$ cat src/rtl/swsc_pkg.sv
// Shared types and constants for the swsc frame controller and the swsc core.
package swsc_pkg;

  typedef enum logic [1:0] {
    IDLE  = 2'd0,
    RUN   = 2'd1,
    DRAIN = 2'd2,
    DONE  = 2'd3
  } ctrl_state_t;

  localparam int SWSC_KERNEL_H = 7;

  // Bits needed to hold any value 0..max_dim inclusive.
  function automatic int swsc_dim_w(input int max_dim);
    return $clog2(max_dim + 1);
  endfunction

endpackage

$ cat src/rtl/swsc_rc_cnt.sv
// Row/column position counter for a raster pixel stream; flags the last
// pixel of each row (eor) and the last pixel of the frame (eof).
module swsc_rc_cnt #(
  parameter int DIM_W  = 11,
  parameter int HDIM_W = 11
) (
  input  logic              i_clk,
  input  logic              i_rst_n,
  input  logic              i_clr,
  input  logic              i_step,
  input  logic [DIM_W-1:0]  i_w,
  input  logic [HDIM_W-1:0] i_h,
  output logic              o_eor,
  output logic              o_eof
);

  logic [DIM_W-1:0]  r_col;
  logic [HDIM_W-1:0] r_row;
  logic              w_eor;
  logic              w_eof;

  assign w_eor = (r_col == (i_w - DIM_W'(1)));
  assign w_eof = w_eor && (r_row == (i_h - HDIM_W'(1)));
  assign o_eor = w_eor;
  assign o_eof = w_eof;

  always_ff @(posedge i_clk or negedge i_rst_n) begin
    if (!i_rst_n) begin
      r_col <= '0;
      r_row <= '0;
    end else if (i_clr) begin
      r_col <= '0;
      r_row <= '0;
    end else if (i_step) begin
      if (w_eor) begin
        r_col <= '0;
        r_row <= w_eof ? '0 : r_row + HDIM_W'(1);
      end else begin
        r_col <= r_col + DIM_W'(1);
      end
    end
  end

endmodule

$ cat src/rtl/swsc_frame_ctrl.sv
// Frame sequencer in front of the swsc core: marks eor/eof on a plain pixel
// stream and counts core outputs. Optional drain watchdog: SWSC_FRAME_CTRL_TIMEOUT_EN.
module swsc_frame_ctrl
  import swsc_pkg::*;
#(
  parameter int DATA_W      = 8,
  parameter int KERNEL_H    = SWSC_KERNEL_H,
  parameter int MAX_IMG_W   = 1024,
  parameter int MAX_IMG_H   = 1024,
  parameter int TIMEOUT_CYC = 65535,
  parameter int DIM_W       = swsc_dim_w(MAX_IMG_W),
  parameter int HDIM_W      = swsc_dim_w(MAX_IMG_H)
) (
  input  logic                     i_clk,
  input  logic                     i_rst_n,
  input  logic                     i_start,
  input  logic [DIM_W-1:0]         i_img_w,
  input  logic [HDIM_W-1:0]        i_img_h,
  input  logic                     i_s_vld,
  input  logic [DATA_W-1:0]        i_s_data,
  output logic                     o_s_rdy,
  output logic                     o_c_vld,
  output logic                     o_c_eor,
  output logic                     o_c_eof,
  output logic [DATA_W-1:0]        o_c_data,
  input  logic                     i_c_rdy,
  input  logic                     i_r_vld,
  input  logic                     i_r_rdy,
  output logic                     o_busy,
  output logic                     o_done,
  output logic                     o_err,
  output logic [DIM_W+HDIM_W-1:0]  o_out_cnt
);

  localparam int CNT_W = DIM_W + HDIM_W;

  ctrl_state_t        r_state;
  logic [DIM_W-1:0]   r_w;
  logic [HDIM_W-1:0]  r_h;
  logic [CNT_W-1:0]   r_exp;
  logic [CNT_W-1:0]   r_out_cnt;
  logic               r_busy;
  logic               r_done;
  logic               r_err;

  logic               w_run;
  logic               w_cfg_bad;
  logic [CNT_W-1:0]   w_exp_w;
  logic [CNT_W-1:0]   w_exp_h;
  logic [CNT_W-1:0]   w_exp;
  logic               w_clr;
  logic               w_in_hs;
  logic               w_out_hs;
  logic               w_at_exp;
  logic [CNT_W-1:0]   w_cnt_nxt;
  logic               w_eor;
  logic               w_eof;

`ifdef SWSC_FRAME_CTRL_TIMEOUT_EN
  localparam int WDOG_W = $clog2(TIMEOUT_CYC + 1);
  logic [WDOG_W-1:0]  r_wdog;
`endif

  assign w_run     = (r_state == RUN);
  assign w_cfg_bad = (i_img_w < DIM_W'(KERNEL_H))  || (i_img_h < HDIM_W'(KERNEL_H)) ||
                     (i_img_w > DIM_W'(MAX_IMG_W)) || (i_img_h > HDIM_W'(MAX_IMG_H));
  assign w_exp_w   = CNT_W'(i_img_w) - CNT_W'(KERNEL_H - 1);
  assign w_exp_h   = CNT_W'(i_img_h) - CNT_W'(KERNEL_H - 1);
  assign w_exp     = w_exp_w * w_exp_h;
  assign w_clr     = (r_state == IDLE) && i_start && !w_cfg_bad;
  assign w_in_hs   = w_run && i_s_vld && i_c_rdy;
  assign w_out_hs  = (w_run || (r_state == DRAIN)) && i_r_vld && i_r_rdy;
  assign w_at_exp  = (r_out_cnt == r_exp);
  assign w_cnt_nxt = (w_out_hs && !w_at_exp) ? r_out_cnt + CNT_W'(1) : r_out_cnt;

  swsc_rc_cnt #(
    .DIM_W  (DIM_W),
    .HDIM_W (HDIM_W)
  ) u_rc_cnt (
    .i_clk   (i_clk),
    .i_rst_n (i_rst_n),
    .i_clr   (w_clr),
    .i_step  (w_in_hs),
    .i_w     (r_w),
    .i_h     (r_h),
    .o_eor   (w_eor),
    .o_eof   (w_eof)
  );

  assign o_c_vld   = w_run && i_s_vld;
  assign o_s_rdy   = w_run && i_c_rdy;
  assign o_c_eor   = w_run && w_eor;
  assign o_c_eof   = w_run && w_eof;
  assign o_c_data  = i_s_data;
  assign o_busy    = r_busy;
  assign o_done    = r_done;
  assign o_err     = r_err;
  assign o_out_cnt = r_out_cnt;

  // The output counter saturates at the expected count; any extra core output is an error.
  always_ff @(posedge i_clk or negedge i_rst_n) begin
    if (!i_rst_n) begin
      r_state   <= IDLE;
      r_w       <= '0;
      r_h       <= '0;
      r_exp     <= '0;
      r_out_cnt <= '0;
      r_busy    <= 1'b0;
      r_done    <= 1'b0;
      r_err     <= 1'b0;
`ifdef SWSC_FRAME_CTRL_TIMEOUT_EN
      r_wdog    <= '0;
`endif
    end else begin
      r_done <= 1'b0;
      if (w_out_hs) begin
        if (w_at_exp) r_err <= 1'b1;
        else          r_out_cnt <= w_cnt_nxt;
      end
      case (r_state)
        IDLE: begin
          if (i_start) begin
            if (w_cfg_bad) begin
              r_err <= 1'b1;
            end else begin
              r_w       <= i_img_w;
              r_h       <= i_img_h;
              r_exp     <= w_exp;
              r_out_cnt <= '0;
              r_err     <= 1'b0;
              r_busy    <= 1'b1;
              r_state   <= RUN;
            end
          end
        end
        RUN: begin
          if (w_in_hs && w_eof) begin
            if (w_cnt_nxt == r_exp) begin
              r_state <= DONE;
              r_busy  <= 1'b0;
              r_done  <= 1'b1;
            end else begin
              r_state <= DRAIN;
            end
`ifdef SWSC_FRAME_CTRL_TIMEOUT_EN
            r_wdog <= '0;
`endif
          end
        end
        DRAIN: begin
          if (w_cnt_nxt == r_exp) begin
            r_state <= DONE;
            r_busy  <= 1'b0;
            r_done  <= 1'b1;
          end
`ifdef SWSC_FRAME_CTRL_TIMEOUT_EN
          else if (w_out_hs) begin
            r_wdog <= '0;
          end else if (r_wdog == WDOG_W'(TIMEOUT_CYC - 1)) begin
            r_err   <= 1'b1;
            r_busy  <= 1'b0;
            r_state <= IDLE;
          end else begin
            r_wdog <= r_wdog + WDOG_W'(1);
          end
`endif
        end
        DONE: begin
          r_state <= IDLE;
        end
        default: begin
          r_state <= IDLE;
          r_busy  <= 1'b0;
        end
      endcase
    end
  end

endmodule

$ cat config.mk
export PLATFORM = asap7
export DESIGN_NAME = swsc_frame_ctrl
export DESIGN_NICKNAME = d
export VERILOG_FILES = /design/src/rtl/swsc_pkg.sv /design/src/rtl/swsc_rc_cnt.sv /design/src/rtl/swsc_frame_ctrl.sv
export SDC_FILE = /design/constraint.sdc
export NUM_CORES = 1
export LEC_CHECK = 0
export ABC_AREA = 1
export ABC_CLOCK_PERIOD_IN_PS = 1670
export BUFFER_PORTS_ARGS = -buffer_cell BUFx3_ASAP7_75t_R
export CAP_MARGIN = 20
export CORE_MARGIN = 1
export CORE_UTILIZATION = 35
export CORNER = BC
export DETAILED_ROUTE_END_ITERATION = 16
export SYNTH_ARGS = -nofsm -noshare
export SYNTH_HDL_FRONTEND = slang
export SYNTH_HIERARCHICAL = 1
export SYNTH_MINIMUM_KEEP_SIZE = 0
export SYNTH_SLANG_ARGS = --single-unit
$ cat constraint.sdc
# times in ps, capacitances in fF
create_clock -name i_clk -period 1670 [get_ports i_clk]
set_input_delay 334 -clock i_clk [delete_from_list [all_inputs] [get_ports i_clk]]
set_output_delay 334 -clock i_clk [all_outputs]
set_load 2 [all_outputs]
$ cat asap7_excerpts/config.mk
# Excerpt of asap7/config.mk
# A value set with ?= is a default, which the design's own settings replace.
export DONT_USE_CELLS          = *x1p*_ASAP7* *xp*_ASAP7*
export DONT_USE_CELLS          += SDF* ICG*
export PLACE_DENSITY ?= 0.60
export MIN_ROUTING_LAYER       ?= M2
export MIN_CLK_ROUTING_LAYER   ?= M4
export MAX_ROUTING_LAYER       ?= M7
$ cat asap7_excerpts/tech.lef
# Excerpt of asap7/lef/asap7_tech_1x_201209.lef
LAYER M1
  TYPE ROUTING ;
  DIRECTION VERTICAL ;
  PITCH 0.036 ;
  WIDTH 0.018 ;
END M1
LAYER M2
  TYPE ROUTING ;
  DIRECTION HORIZONTAL ;
  WIDTH 0.018 ;
  PITCH 0.045 0.036 ;
END M2
LAYER M3
  TYPE ROUTING ;
  DIRECTION VERTICAL ;
  PITCH 0.036 ;
  WIDTH 0.018 ;
END M3
LAYER M4
  TYPE ROUTING ;
  DIRECTION HORIZONTAL ;
  PITCH 0.048 ;
  WIDTH 0.024 ;
END M4
LAYER M5
  TYPE ROUTING ;
  DIRECTION VERTICAL ;
  PITCH 0.048 ;
  WIDTH 0.024 ;
END M5
LAYER M6
  TYPE ROUTING ;
  DIRECTION HORIZONTAL ;
  PITCH 0.064 ;
  WIDTH 0.032 ;
END M6
LAYER M7
  TYPE ROUTING ;
  DIRECTION VERTICAL ;
  PITCH 0.064 ;
  WIDTH 0.032 ;
  TYPE ROUTING ;
  DIRECTION VERTICAL ;
END M7
# Excerpt of asap7/lef/asap7sc7p5t_28_R_1x_220121a.lef
SITE asap7sc7p5t
  CLASS CORE ;
  SIZE 0.054 BY 0.270 ;
END asap7sc7p5t
$ cat asap7_excerpts/setRC.tcl
# Excerpt of asap7/setRC.tcl
# kohm/um and fF/um, for estimates until the routed wires are extracted.
set_layer_rc -layer M2 -resistance 4.62311E-02 -capacitance 1.84542E-01
set_layer_rc -layer M3 -resistance 3.63251E-02 -capacitance 1.53955E-01
set_layer_rc -layer M4 -resistance 2.03083E-02 -capacitance 1.89434E-01
set_layer_rc -layer M5 -resistance 1.93005E-02 -capacitance 1.71593E-01
set_layer_rc -layer M6 -resistance 1.18619E-02 -capacitance 1.76146E-01
set_layer_rc -layer M7 -resistance 1.25311E-02 -capacitance 1.47030E-01
set_wire_rc -signal -resistance 3.23151E-02 -capacitance 1.73323E-01
set_wire_rc -clock -resistance 5.13971E-02 -capacitance 1.44549E-01
$ cat asap7_excerpts/cells.lib
/* Excerpt of the cell library that the flow read, with its values unchanged. Cells: for some kinds
   of gate, the type with the most instances after synthesis. Some cells of the worst setup path
   after layout are included. Some of that path's arcs have their delay table, with only the index
   points near the path's slews and loads. Of an arc's conditions, only those that set its delay on
   the path are kept. Further tables are examples, with their first few index points only. Units and
   nominal conditions, the same in each file, are given once. Everything else is left out. */
/* asap7/lib/NLDM/asap7sc7p5t_AO_RVT_FF_nldm_211120.lib.gz */
library (asap7sc7p5t_AO_RVT_FF_nldm_211120) {
  delay_model : table_lookup;
  capacitive_load_unit (1,ff);
  leakage_power_unit : "1pW";
  time_unit : "1ps";
  voltage_unit : "1V";
  nom_temperature : 0;
  nom_voltage : 0.77;
  operating_conditions (PVT_0P77V_0C) {
    process : 1;
    temperature : 0;
    voltage : 0.77;
  }
  lu_table_template (delay_template_7x7_x1) {
    variable_1 : input_net_transition;
    variable_2 : total_output_net_capacitance;
  }
  cell (AOI21x1_ASAP7_75t_R) {
    area : 0.11664;
    pin (Y) {
      direction : output;
      function : "(!A1 * !B) + (!A2 * !B)";
      timing () {
        related_pin : "B";
        timing_sense : negative_unate;
        timing_type : combinational;
        when : "(A1 * !A2)";
        cell_rise (delay_template_7x7_x1) {
          index_1 ("5, 10, 20");
          index_2 ("0.72, 1.44, 2.88");
          values ( \
            "7.57425, 9.47029, 13.229", \
            "9.04459, 10.9626, 14.6989", \
            "11.4443, 13.8547, 17.8818" \
          );
        }
      }
    }
    pin (A1) {
      direction : input;
      capacitance : 1.23979;
    }
    pin (A2) {
      direction : input;
      capacitance : 1.08977;
    }
    pin (B) {
      direction : input;
      capacitance : 1.24162;
    }
  }
}
/* asap7/lib/NLDM/asap7sc7p5t_INVBUF_RVT_FF_nldm_220122.lib.gz */
library (asap7sc7p5t_INVBUF_RVT_FF_nldm_211120) {
  cell (INVx1_ASAP7_75t_R) {
    area : 0.04374;
    leakage_power () {
      value : 32.6162;
    }
    pin (Y) {
      direction : output;
      function : "!A";
    }
    pin (A) {
      direction : input;
      capacitance : 0.683716;
    }
  }
}
/* asap7/lib/NLDM/asap7sc7p5t_OA_RVT_FF_nldm_211120.lib.gz */
library (asap7sc7p5t_OA_RVT_FF_nldm_211120) {
  lu_table_template (delay_template_7x7_x1) {
    variable_1 : input_net_transition;
    variable_2 : total_output_net_capacitance;
  }
  cell (OAI21x1_ASAP7_75t_R) {
    area : 0.11664;
    pin (Y) {
      direction : output;
      function : "(!A1 * !A2) + (!B)";
      timing () {
        related_pin : "B";
        timing_sense : negative_unate;
        timing_type : combinational;
        when : "(!A1 * A2)";
        cell_fall (delay_template_7x7_x1) {
          index_1 ("5, 10, 20");
          index_2 ("0.72, 1.44");
          values ( \
            "6.41503, 7.94793", \
            "7.78411, 9.36725", \
            "9.66994, 11.7389" \
          );
        }
      }
    }
    pin (A1) {
      direction : input;
      capacitance : 1.23921;
    }
    pin (A2) {
      direction : input;
      capacitance : 1.07892;
    }
    pin (B) {
      direction : input;
      capacitance : 1.37889;
    }
  }
}
/* asap7/lib/NLDM/asap7sc7p5t_SIMPLE_RVT_FF_nldm_211120.lib.gz */
library (asap7sc7p5t_SIMPLE_RVT_FF_nldm_250407) {
  lu_table_template (delay_template_7x7) {
    variable_1 : input_net_transition;
    variable_2 : total_output_net_capacitance;
  }
  cell (FAx1_ASAP7_75t_R) {
    area : 0.20412;
    pin (CON) {
      direction : output;
      function : "(!A * !B) + (!A * !CI) + (!B * !CI)";
    }
    pin (SN) {
      direction : output;
      function : "(A * B * !CI) + (A * !B * CI) + (!A * B * CI) + (!A * !B * !CI)";
      timing () {
        related_pin : "B";
        timing_sense : non_unate;
        timing_type : combinational;
        cell_fall (delay_template_7x7) {
          index_1 ("5, 10, 20, 40");
          index_2 ("0.72, 1.44");
          values ( \
            "26.0642, 35.2077", \
            "27.3898, 36.5802", \
            "30.2927, 39.5261", \
            "35.8554, 45.5019" \
          );
        }
      }
    }
    pin (A) {
      direction : input;
      capacitance : 2.04328;
    }
    pin (B) {
      direction : input;
      capacitance : 2.24198;
    }
    pin (CI) {
      direction : input;
      capacitance : 1.65129;
    }
  }
  cell (NAND2x1_ASAP7_75t_R) {
    area : 0.08748;
    cell_leakage_power : 73.0228;
    leakage_power () {
      value : 73.0228;
    }
    pin (Y) {
      direction : output;
      function : "(!A) + (!B)";
      timing () {
        related_pin : "B";
        timing_sense : negative_unate;
        timing_type : combinational;
        cell_fall (delay_template_7x7) {
          index_1 ("80, 160");
          index_2 ("2.88, 5.76, 11.52");
          values ( \
            "21.5665, 32.2384, 48.427", \
            "26.0131, 40.2937, 61.8858" \
          );
        }
      }
    }
    pin (A) {
      direction : input;
      capacitance : 1.07898;
    }
    pin (B) {
      direction : input;
      capacitance : 1.08055;
    }
  }
  cell (NOR2x1_ASAP7_75t_R) {
    area : 0.08748;
    cell_leakage_power : 45.8729;
    leakage_power () {
      value : 45.8729;
    }
    pin (Y) {
      direction : output;
      function : "(!A * !B)";
      timing () {
        related_pin : "A";
        timing_sense : negative_unate;
        timing_type : combinational;
        cell_rise (delay_template_7x7) {
          index_1 ("10, 20");
          index_2 ("0.72, 1.44, 2.88");
          values ( \
            "8.09743, 10.0696, 13.8263", \
            "9.68593, 12.0373, 16.2116" \
          );
        }
      }
    }
    pin (A) {
      direction : input;
      capacitance : 1.08944;
    }
    pin (B) {
      direction : input;
      capacitance : 1.10419;
    }
  }
  cell (XNOR2x1_ASAP7_75t_R) {
    area : 0.17496;
    pin (Y) {
      direction : output;
      function : "(A * B) + (!A * !B)";
      timing () {
        related_pin : "B";
        timing_sense : positive_unate;
        timing_type : combinational;
        when : "A";
        cell_fall (delay_template_7x7) {
          index_1 ("10, 20");
          index_2 ("0.72, 1.44");
          values ( \
            "14.4769, 16.2106", \
            "17.4439, 19.1772" \
          );
        }
      }
    }
    pin (A) {
      direction : input;
      capacitance : 1.68122;
    }
    pin (B) {
      direction : input;
      capacitance : 1.69924;
    }
  }
  cell (XOR2x2_ASAP7_75t_R) {
    area : 0.16038;
    cell_leakage_power : 157.72;
    leakage_power () {
      value : 157.72;
    }
    pin (Y) {
      direction : output;
      function : "(A * !B) + (!A * B)";
    }
    pin (A) {
      direction : input;
      capacitance : 0.995826;
    }
    pin (B) {
      direction : input;
      capacitance : 1.08174;
    }
  }
}
/* asap7/lib/NLDM/asap7sc7p5t_SEQ_RVT_FF_nldm_220123.lib */
library (asap7sc7p5t_SEQ_RVT_FF_nldm_220123) {
  power_lut_template (passive_power_template_7x1) {
    variable_1 : input_transition_time;
  }
  cell (DFFASRHQNx1_ASAP7_75t_R) {
    area : 0.37908;
    leakage_power () {
      value : 190.671;
    }
    pin (QN) {
      direction : output;
      function : "IQN";
    }
    pin (CLK) {
      direction : input;
      capacitance : 0.503152;
      internal_power () {
        when : "(!D * !RESETN * !SETN * !QN)";
        rise_power (passive_power_template_7x1) {
          index_1 ("5, 10, 20");
          values ( \
            "0.3345, 0.32966, 0.324972" \
          );
        }
      }
    }
    pin (D) {
      direction : input;
      capacitance : 0.623429;
    }
    pin (RESETN) {
      direction : input;
      capacitance : 0.802909;
    }
    pin (SETN) {
      direction : input;
      capacitance : 1.16446;
    }
    ff (IQN,IQNN) {
      clear : "!SETN";
      clocked_on : "CLK";
      next_state : "!D";
      preset : "!RESETN";
    }
  }
}
* The excerpt's cells in the synthesized netlist
** Cells by type
- INVx1 :: count 294, area of all instances 12.860 µm²
- NOR2x1 :: count 205, area of all instances 17.933 µm²
- NAND2x1 :: count 124, area of all instances 10.848 µm²
- XOR2x2 :: count 122, area of all instances 19.566 µm²
- DFFASRHQNx1 :: count 93, area of all instances 35.254 µm²
- FAx1 :: count 92, area of all instances 18.779 µm²
- AOI21x1 :: count 65, area of all instances 7.582 µm²
- OAI21x1 :: count 50, area of all instances 5.832 µm²
- XNOR2x1 :: count 1, area of all instances 0.175 µm²
- other types (36) :: count 440, area of all instances 46.364 µm²
- total :: count 1486, area of all instances 175.193 µm²

* Slew, load and delay along the final worst setup path
Loads are pin plus wire capacitance. Wire resistance can move a delay away from a plain table lookup.
** Start of the path
- Kind :: input-to-reg
- Arrival at the input port :: 334.0 ps
** Arc by arc
- BUFx3 :: timing arc A to Y, edges fall to fall, wire delay to the input 0.1 ps, slew at the input 0.3 ps, fanout 15, load 15.71 fF, arc delay 20.3 ps
- AOI21x1 :: timing arc A1 to Y, edges fall to rise, wire delay to the input 2.6 ps, slew at the input 33.4 ps, fanout 9, load 12.83 fF, arc delay 44.2 ps
- NAND2x1 :: timing arc B to Y, edges rise to fall, wire delay to the input 1.3 ps, slew at the input 81.6 ps, fanout 4, load 4.03 fF, arc delay 25.9 ps
- AND2x2 :: timing arc A to Y, edges fall to fall, wire delay to the input 0.1 ps, slew at the input 37.1 ps, fanout 1, load 2.28 fF, arc delay 25.6 ps
- NOR2x2 :: timing arc B to Y, edges fall to rise, wire delay to the input 0.2 ps, slew at the input 10.3 ps, fanout 9, load 11.21 fF, arc delay 19.9 ps
- INVx1 :: timing arc A to Y, edges rise to fall, wire delay to the input 1.9 ps, slew at the input 39.0 ps, fanout 5, load 6.38 fF, arc delay 27.8 ps
- NAND2x1 :: timing arc B to Y, edges fall to rise, wire delay to the input 1.2 ps, slew at the input 39.8 ps, fanout 1, load 2.31 fF, arc delay 20.4 ps
- FAx1 :: timing arc B to CON, edges rise to fall, wire delay to the input 0.1 ps, slew at the input 26.3 ps, fanout 1, load 2.08 fF, arc delay 23.9 ps
- FAx1 :: timing arc CON to SN, edges fall to rise, wire delay to the input 0.0 ps, slew at the input 31.1 ps, fanout 1, load 1.71 fF, arc delay 20.0 ps
- FAx1 :: timing arc CI to SN, edges rise to fall, wire delay to the input 0.2 ps, slew at the input 42.5 ps, fanout 2, load 2.49 fF, arc delay 59.1 ps
- XOR2x2 :: timing arc B to Y, edges fall to rise, wire delay to the input 0.3 ps, slew at the input 53.8 ps, fanout 1, load 2.27 fF, arc delay 36.5 ps
- FAx1 :: timing arc B to SN, edges rise to fall, wire delay to the input 0.1 ps, slew at the input 12.2 ps, fanout 1, load 0.74 fF, arc delay 28.3 ps
- [6 not listed]
- OA211x2 :: timing arc A1 to Y, edges fall to fall, wire delay to the input 0.1 ps, slew at the input 13.2 ps, fanout 1, load 1.39 fF, arc delay 23.9 ps
- AOI21x1 :: timing arc B to Y, edges fall to rise, wire delay to the input 0.2 ps, slew at the input 11.0 ps, fanout 2, load 1.82 fF, arc delay 12.2 ps
- AO221x1 :: timing arc B2 to Y, edges rise to rise, wire delay to the input 0.1 ps, slew at the input 24.4 ps, fanout 1, load 1.48 fF, arc delay 22.7 ps
- OAI21x1 :: timing arc B to Y, edges rise to fall, wire delay to the input 0.1 ps, slew at the input 14.3 ps, fanout 2, load 1.33 fF, arc delay 10.1 ps
- OR2x2 :: timing arc B to Y, edges fall to fall, wire delay to the input 0.1 ps, slew at the input 12.7 ps, fanout 2, load 2.43 fF, arc delay 20.2 ps
- AOI22x1 :: timing arc A1 to Y, edges fall to rise, wire delay to the input 0.2 ps, slew at the input 10.7 ps, fanout 3, load 3.27 fF, arc delay 17.2 ps
- AOI21x1 :: timing arc A2 to Y, edges rise to fall, wire delay to the input 0.4 ps, slew at the input 35.1 ps, fanout 1, load 1.15 fF, arc delay 10.9 ps
- MAJx2 :: timing arc C to Y, edges fall to fall, wire delay to the input 0.1 ps, slew at the input 13.6 ps, fanout 3, load 2.93 fF, arc delay 24.2 ps
- NOR2x1 :: timing arc A to Y, edges fall to rise, wire delay to the input 0.2 ps, slew at the input 13.0 ps, fanout 1, load 1.48 fF, arc delay 10.7 ps
- OAI21x1 :: timing arc A1 to Y, edges rise to fall, wire delay to the input 0.2 ps, slew at the input 13.8 ps, fanout 1, load 1.76 fF, arc delay 9.4 ps
- XNOR2x1 :: timing arc B to Y, edges fall to fall, wire delay to the input 0.1 ps, slew at the input 13.0 ps, fanout 1, load 1.31 fF, arc delay 16.8 ps
- OAI21x1 :: timing arc A2 to Y, edges fall to rise, wire delay to the input 0.1 ps, slew at the input 12.0 ps, fanout 1, load 0.69 fF, arc delay 9.1 ps
** End of the path
- Data arrival time :: 990.7 ps
- Data required time :: 1699.6 ps
- Path slack :: 709.0 ps

==> metrics.md <==
| Metric | Value |
|---|---|
| Status | `complete, no violations` |
| Maximum number of pins on one net before global-route repair | `52` |
| Fmax achieved | `1040 MHz` |
| Terminus of the critical flop-to-flop path | `r_state[0]` |
| Post-synthesis compound-gate area fraction | `15.0%` |
| Number of cells upsized or downsized after cts | `0` |
| ANT cells | `0` |
| Smallest hold slack | `39.5 ps` |
| Post-CTS clock slew at the launch and capture registers of the worst setup and hold paths | `16 ps` |
| Worst Setup Slack post-DPL | `663 ps` |
| Fin Clk Skew | `4.57 ps` |
| Routed vias | `11800` |
| Netlist cell types | `45` |
| Initial Utilization | `35.5%` |
| Combinational family with the most area after synthesis | `simple AND/OR/NAND/NOR gates` |
| Die Y-Extent | `24.4 um` |
| Setup TNS after final layout | `0 ps` |
| Cell count after synthesis | `1486` |
| Netlist Area Pre-Place | `175 um2` |
| Overall global routing resource usage | `7.36%` |
| Vias in the first global route | `10900` |
| Dominant synthesized flop cell | `DFFASRHQNx1_ASAP7_75t_R` |
| Final Wtd Congestion | `0.574` |
| Clock root buffer | `BUFx8_ASAP7_75t_R` |
| Crit path setup slack, layout | `709 ps` |
| Max IR drop VDD | `0.00171 V` |
| Total power density per cell area | `5110 nW/um2` |
| Final Setup Violations | `0` |
| Layout overhead on the synthesized area | `7.71%` |
| Final max-slew violation count | `0` |
| Maximum root-to-sink buffer count | `2` |
| Setup repair after global routing missed its margin | `false` |
| Post-layout min period | `961 ps` |
| Source of the worst register-to-register timing path | `o_out_cnt[19]` |
| Die Wd | `24.4 um` |
| Residual antenna-violating net count after detailed routing | `0` |
| Count of input and output buffers | `57` |
| Skew-Pair Late Insertion Delay | `47 ps` |
| Slew HR | `45.5%` |
| Average instance area after synthesis | `0.118 um2` |
| Number of hold buffers added after cts | `0` |
| Number of maximum-capacitance constraint violations | `0` |
| Worst min path class | `flip-flop to flip-flop` |
| DIE AREA | `594 um2` |
| Post-route non-filler standard cell count | `1776` |
| Post-synthesis xor/xnor area fraction | `15.6%` |
| Grt ovf | `0` |
| Total count of hold-check failures in the final report | `0` |
| Cell area after placement | `186 um2` |
| Adder-cell area share of the yosys netlist | `11.2%` |
| Number of vias per cell after detailed routing | `6.66` |
| Worst EP arrival | `991 ps` |
| Starting DRC count in detailed routing | `285` |
| Proportion of layout cells with a drive suffix above 1 | `22.8%` |
| Number of remaining DRC errors | `0` |
| HPWL after detailed placement | `2880 um` |
| Crit path kind | `input port to flip-flop` |
| Kind of start point of the critical path | `input port` |
| Layout Nets | `1736` |
| Data required, critical path | `1700 ps` |
| Reg-to-reg setup timing slack | `1245 ps` |
| Number of setup buffers added after CTS | `0` |
| Wire length of the first global-routing pass | `5610 um` |
| Number of levels in the clock H-tree | `3` |
| Most frequent cells in the layout | `INVx1_ASAP7_75t_R, NOR2x1_ASAP7_75t_R, NAND2x1_ASAP7_75t_R, XOR2x2_ASAP7_75t_R` |
| Total number of clock tree sinks | `93` |
| Final critical-path share of the clock period | `57.5%` |
| Number of cells on the worst reg-to-reg path | `17` |
| Share of the yosys chip area belonging to registers | `20.1%` |
| Async set-reset flop share out of synthesis | `100%` |
| Worst Setup SP | `i_img_h[1]` |
| Number of synthesized register bits | `93` |
| Slew of the pin with the lowest slew margin | `174 ps` |
| Post-synthesis share of cell area spent on and, or, nand and nor gates | `28.4%` |
| DRT Wirelength | `3490 um` |
| Placed Instances | `1760` |
| Worst hold start | `o_busy` |
| Average detailed-routed wire length per instance | `1.97 um` |
| Synthesis Warnings | `33` |
| Clock tree from TritonCTS | `done` |
| Capture point of the critical path | `r_exp[21]` |
| Leakage | `0.117 uW` |
| Number of optimization iterations in the first detailed-route pass | `4` |
| Crit path max fanout | `15` |
| Design area | `189 um2` |
| Core area | `494 um2` |
| Number of buffers inserted during clock tree synthesis | `9` |
| Most frequent standard cell in the layout excluding fill and tap cells | `INVx1_ASAP7_75t_R` |
| Kind of end point of the critical path | `flip-flop` |
| Std cell rows | `82` |
| Total I/O pin count | `74` |
-- metrics by stage --
stage,power [uW],util [%]
4_1_cts,971,38.2
5_1_grt,1010,38.2
2_1_floorplan,839,-
3_5_place_dp,903,37.7
6_report,965,38.2
3_3_place_gp,898,37.6
-- registers in the layout, summed over array words and instances, names as in the netlist, 2 cells and up --
name,cells
o_out_cnt,22
r_state,2
u_rc_cnt/r_row,11
r_w,11
u_rc_cnt/r_col,11
r_exp,22
r_h,11
-- cell type report --
type | instances | area [um2]
fill | 2509 | 305
sequential | 93 | 35.3
multi-input combinational | 1049 | 123
inverter | 300 | 13.3
tie | 93 | 4.07
timing repair buffer | 61 | 5.57
clock inverter | 5 | 0.685
clock buffer | 11 | 1.98
tap | 164 | 4.78
-- synth_stat cells, drive strengths merged, types with 3 or more instances --
cell type,count,share of area [%]
AND2,67,3.4
AND3,76,3.8
AND4,8,0.47
AO21,89,4.5
AO32,4,0.27
AOI21,65,4.3
AOI211,3,0.30
BUF,42,2.0
DFFASRHQN,93,20
FA,92,11
INV,300,7.6
MAJ,7,0.52
NAND2,128,6.5
NAND3,14,1.3
NOR2,213,11
NOR3,11,1.1
OA21,23,1.3
OA211,3,0.20
OAI21,50,3.3
OAI22,3,0.25
OR2,5,0.25
OR4,8,0.47
XNOR2,45,4.1
XOR2,125,11
-- per-layer routing --
| layer | vias to the layer above | routed length (um) | GRT usage [%] |
|---|---|---|---|
| M2 | 6795 | 1560 | 19.5 |
| M1 | 4500 | - | - |
| M4 | 44 | 267 | 1.80 |
| M5 | 4 | 43 | 1.25 |
| M3 | 487 | 1620 | 13.6 |
| M6 | 0 | 0 | 0.0105 |
| M7 | - | 0 | 0 |
-- worst min path at each step --
| stage | to | slack [ps] | cells after the start |
|---|---|---|---|
| after global placement | o_busy | 39 | 1 |
| after detailed placement | o_busy | 39 | 1 |
| after floorplan | o_busy | 37 | 1 |
| after global routing | o_busy | 40 | 1 |
| after CTS | o_busy | 39 | 1 |
| final | o_busy | 39 | 1 |
-- logic make-up (layout without fill, tap and decap cells) --
family | after synthesis | after routing
compound gates | 246 | 246
xor+xnor | 170 | 170
fa+ha+maj | 99 | 99
buf+inv | 342 | 377
flops | 93 | 93
other cells | 2 | 93
simple gates | 534 | 534
-- where the power goes --
| part | leakage (uW) | internal, uW | switching, uW |
|---|---|---|---|
| logic | 0.104 | 363 | 369 |
| clock network | 0.00212 | 33.2 | 33.6 |
| registers | 0.0105 | 132 | 34.1 |
| total | 0.117 | 528 | 437 |
-- critical path: stages --
cell and delay (ps):
BUFx3_ASAP7_75t_R 20, AOI21x1_ASAP7_75t_R 44, NAND2x1_ASAP7_75t_R 26, AND2x2_ASAP7_75t_R 26
NOR2x2_ASAP7_75t_R 20, INVx1_ASAP7_75t_R 28, NAND2x1_ASAP7_75t_R 20, FAx1_ASAP7_75t_R 44
FAx1_ASAP7_75t_R 59, XOR2x2_ASAP7_75t_R 36, FAx1_ASAP7_75t_R 28, INVx1_ASAP7_75t_R 15
FAx1_ASAP7_75t_R 52, NOR2x1_ASAP7_75t_R 18, INVx1_ASAP7_75t_R 12, NAND2x1_ASAP7_75t_R 10
OA211x2_ASAP7_75t_R 24, AOI21x1_ASAP7_75t_R 12, AO221x1_ASAP7_75t_R 23, OAI21x1_ASAP7_75t_R 10
OR2x2_ASAP7_75t_R 20, AOI22x1_ASAP7_75t_R 17, AOI21x1_ASAP7_75t_R 11, MAJx2_ASAP7_75t_R 24
NOR2x1_ASAP7_75t_R 11, OAI21x1_ASAP7_75t_R 9, XNOR2x1_ASAP7_75t_R 17, OAI21x1_ASAP7_75t_R 9
No activity file was read; power rests on OpenSTA's default activity.
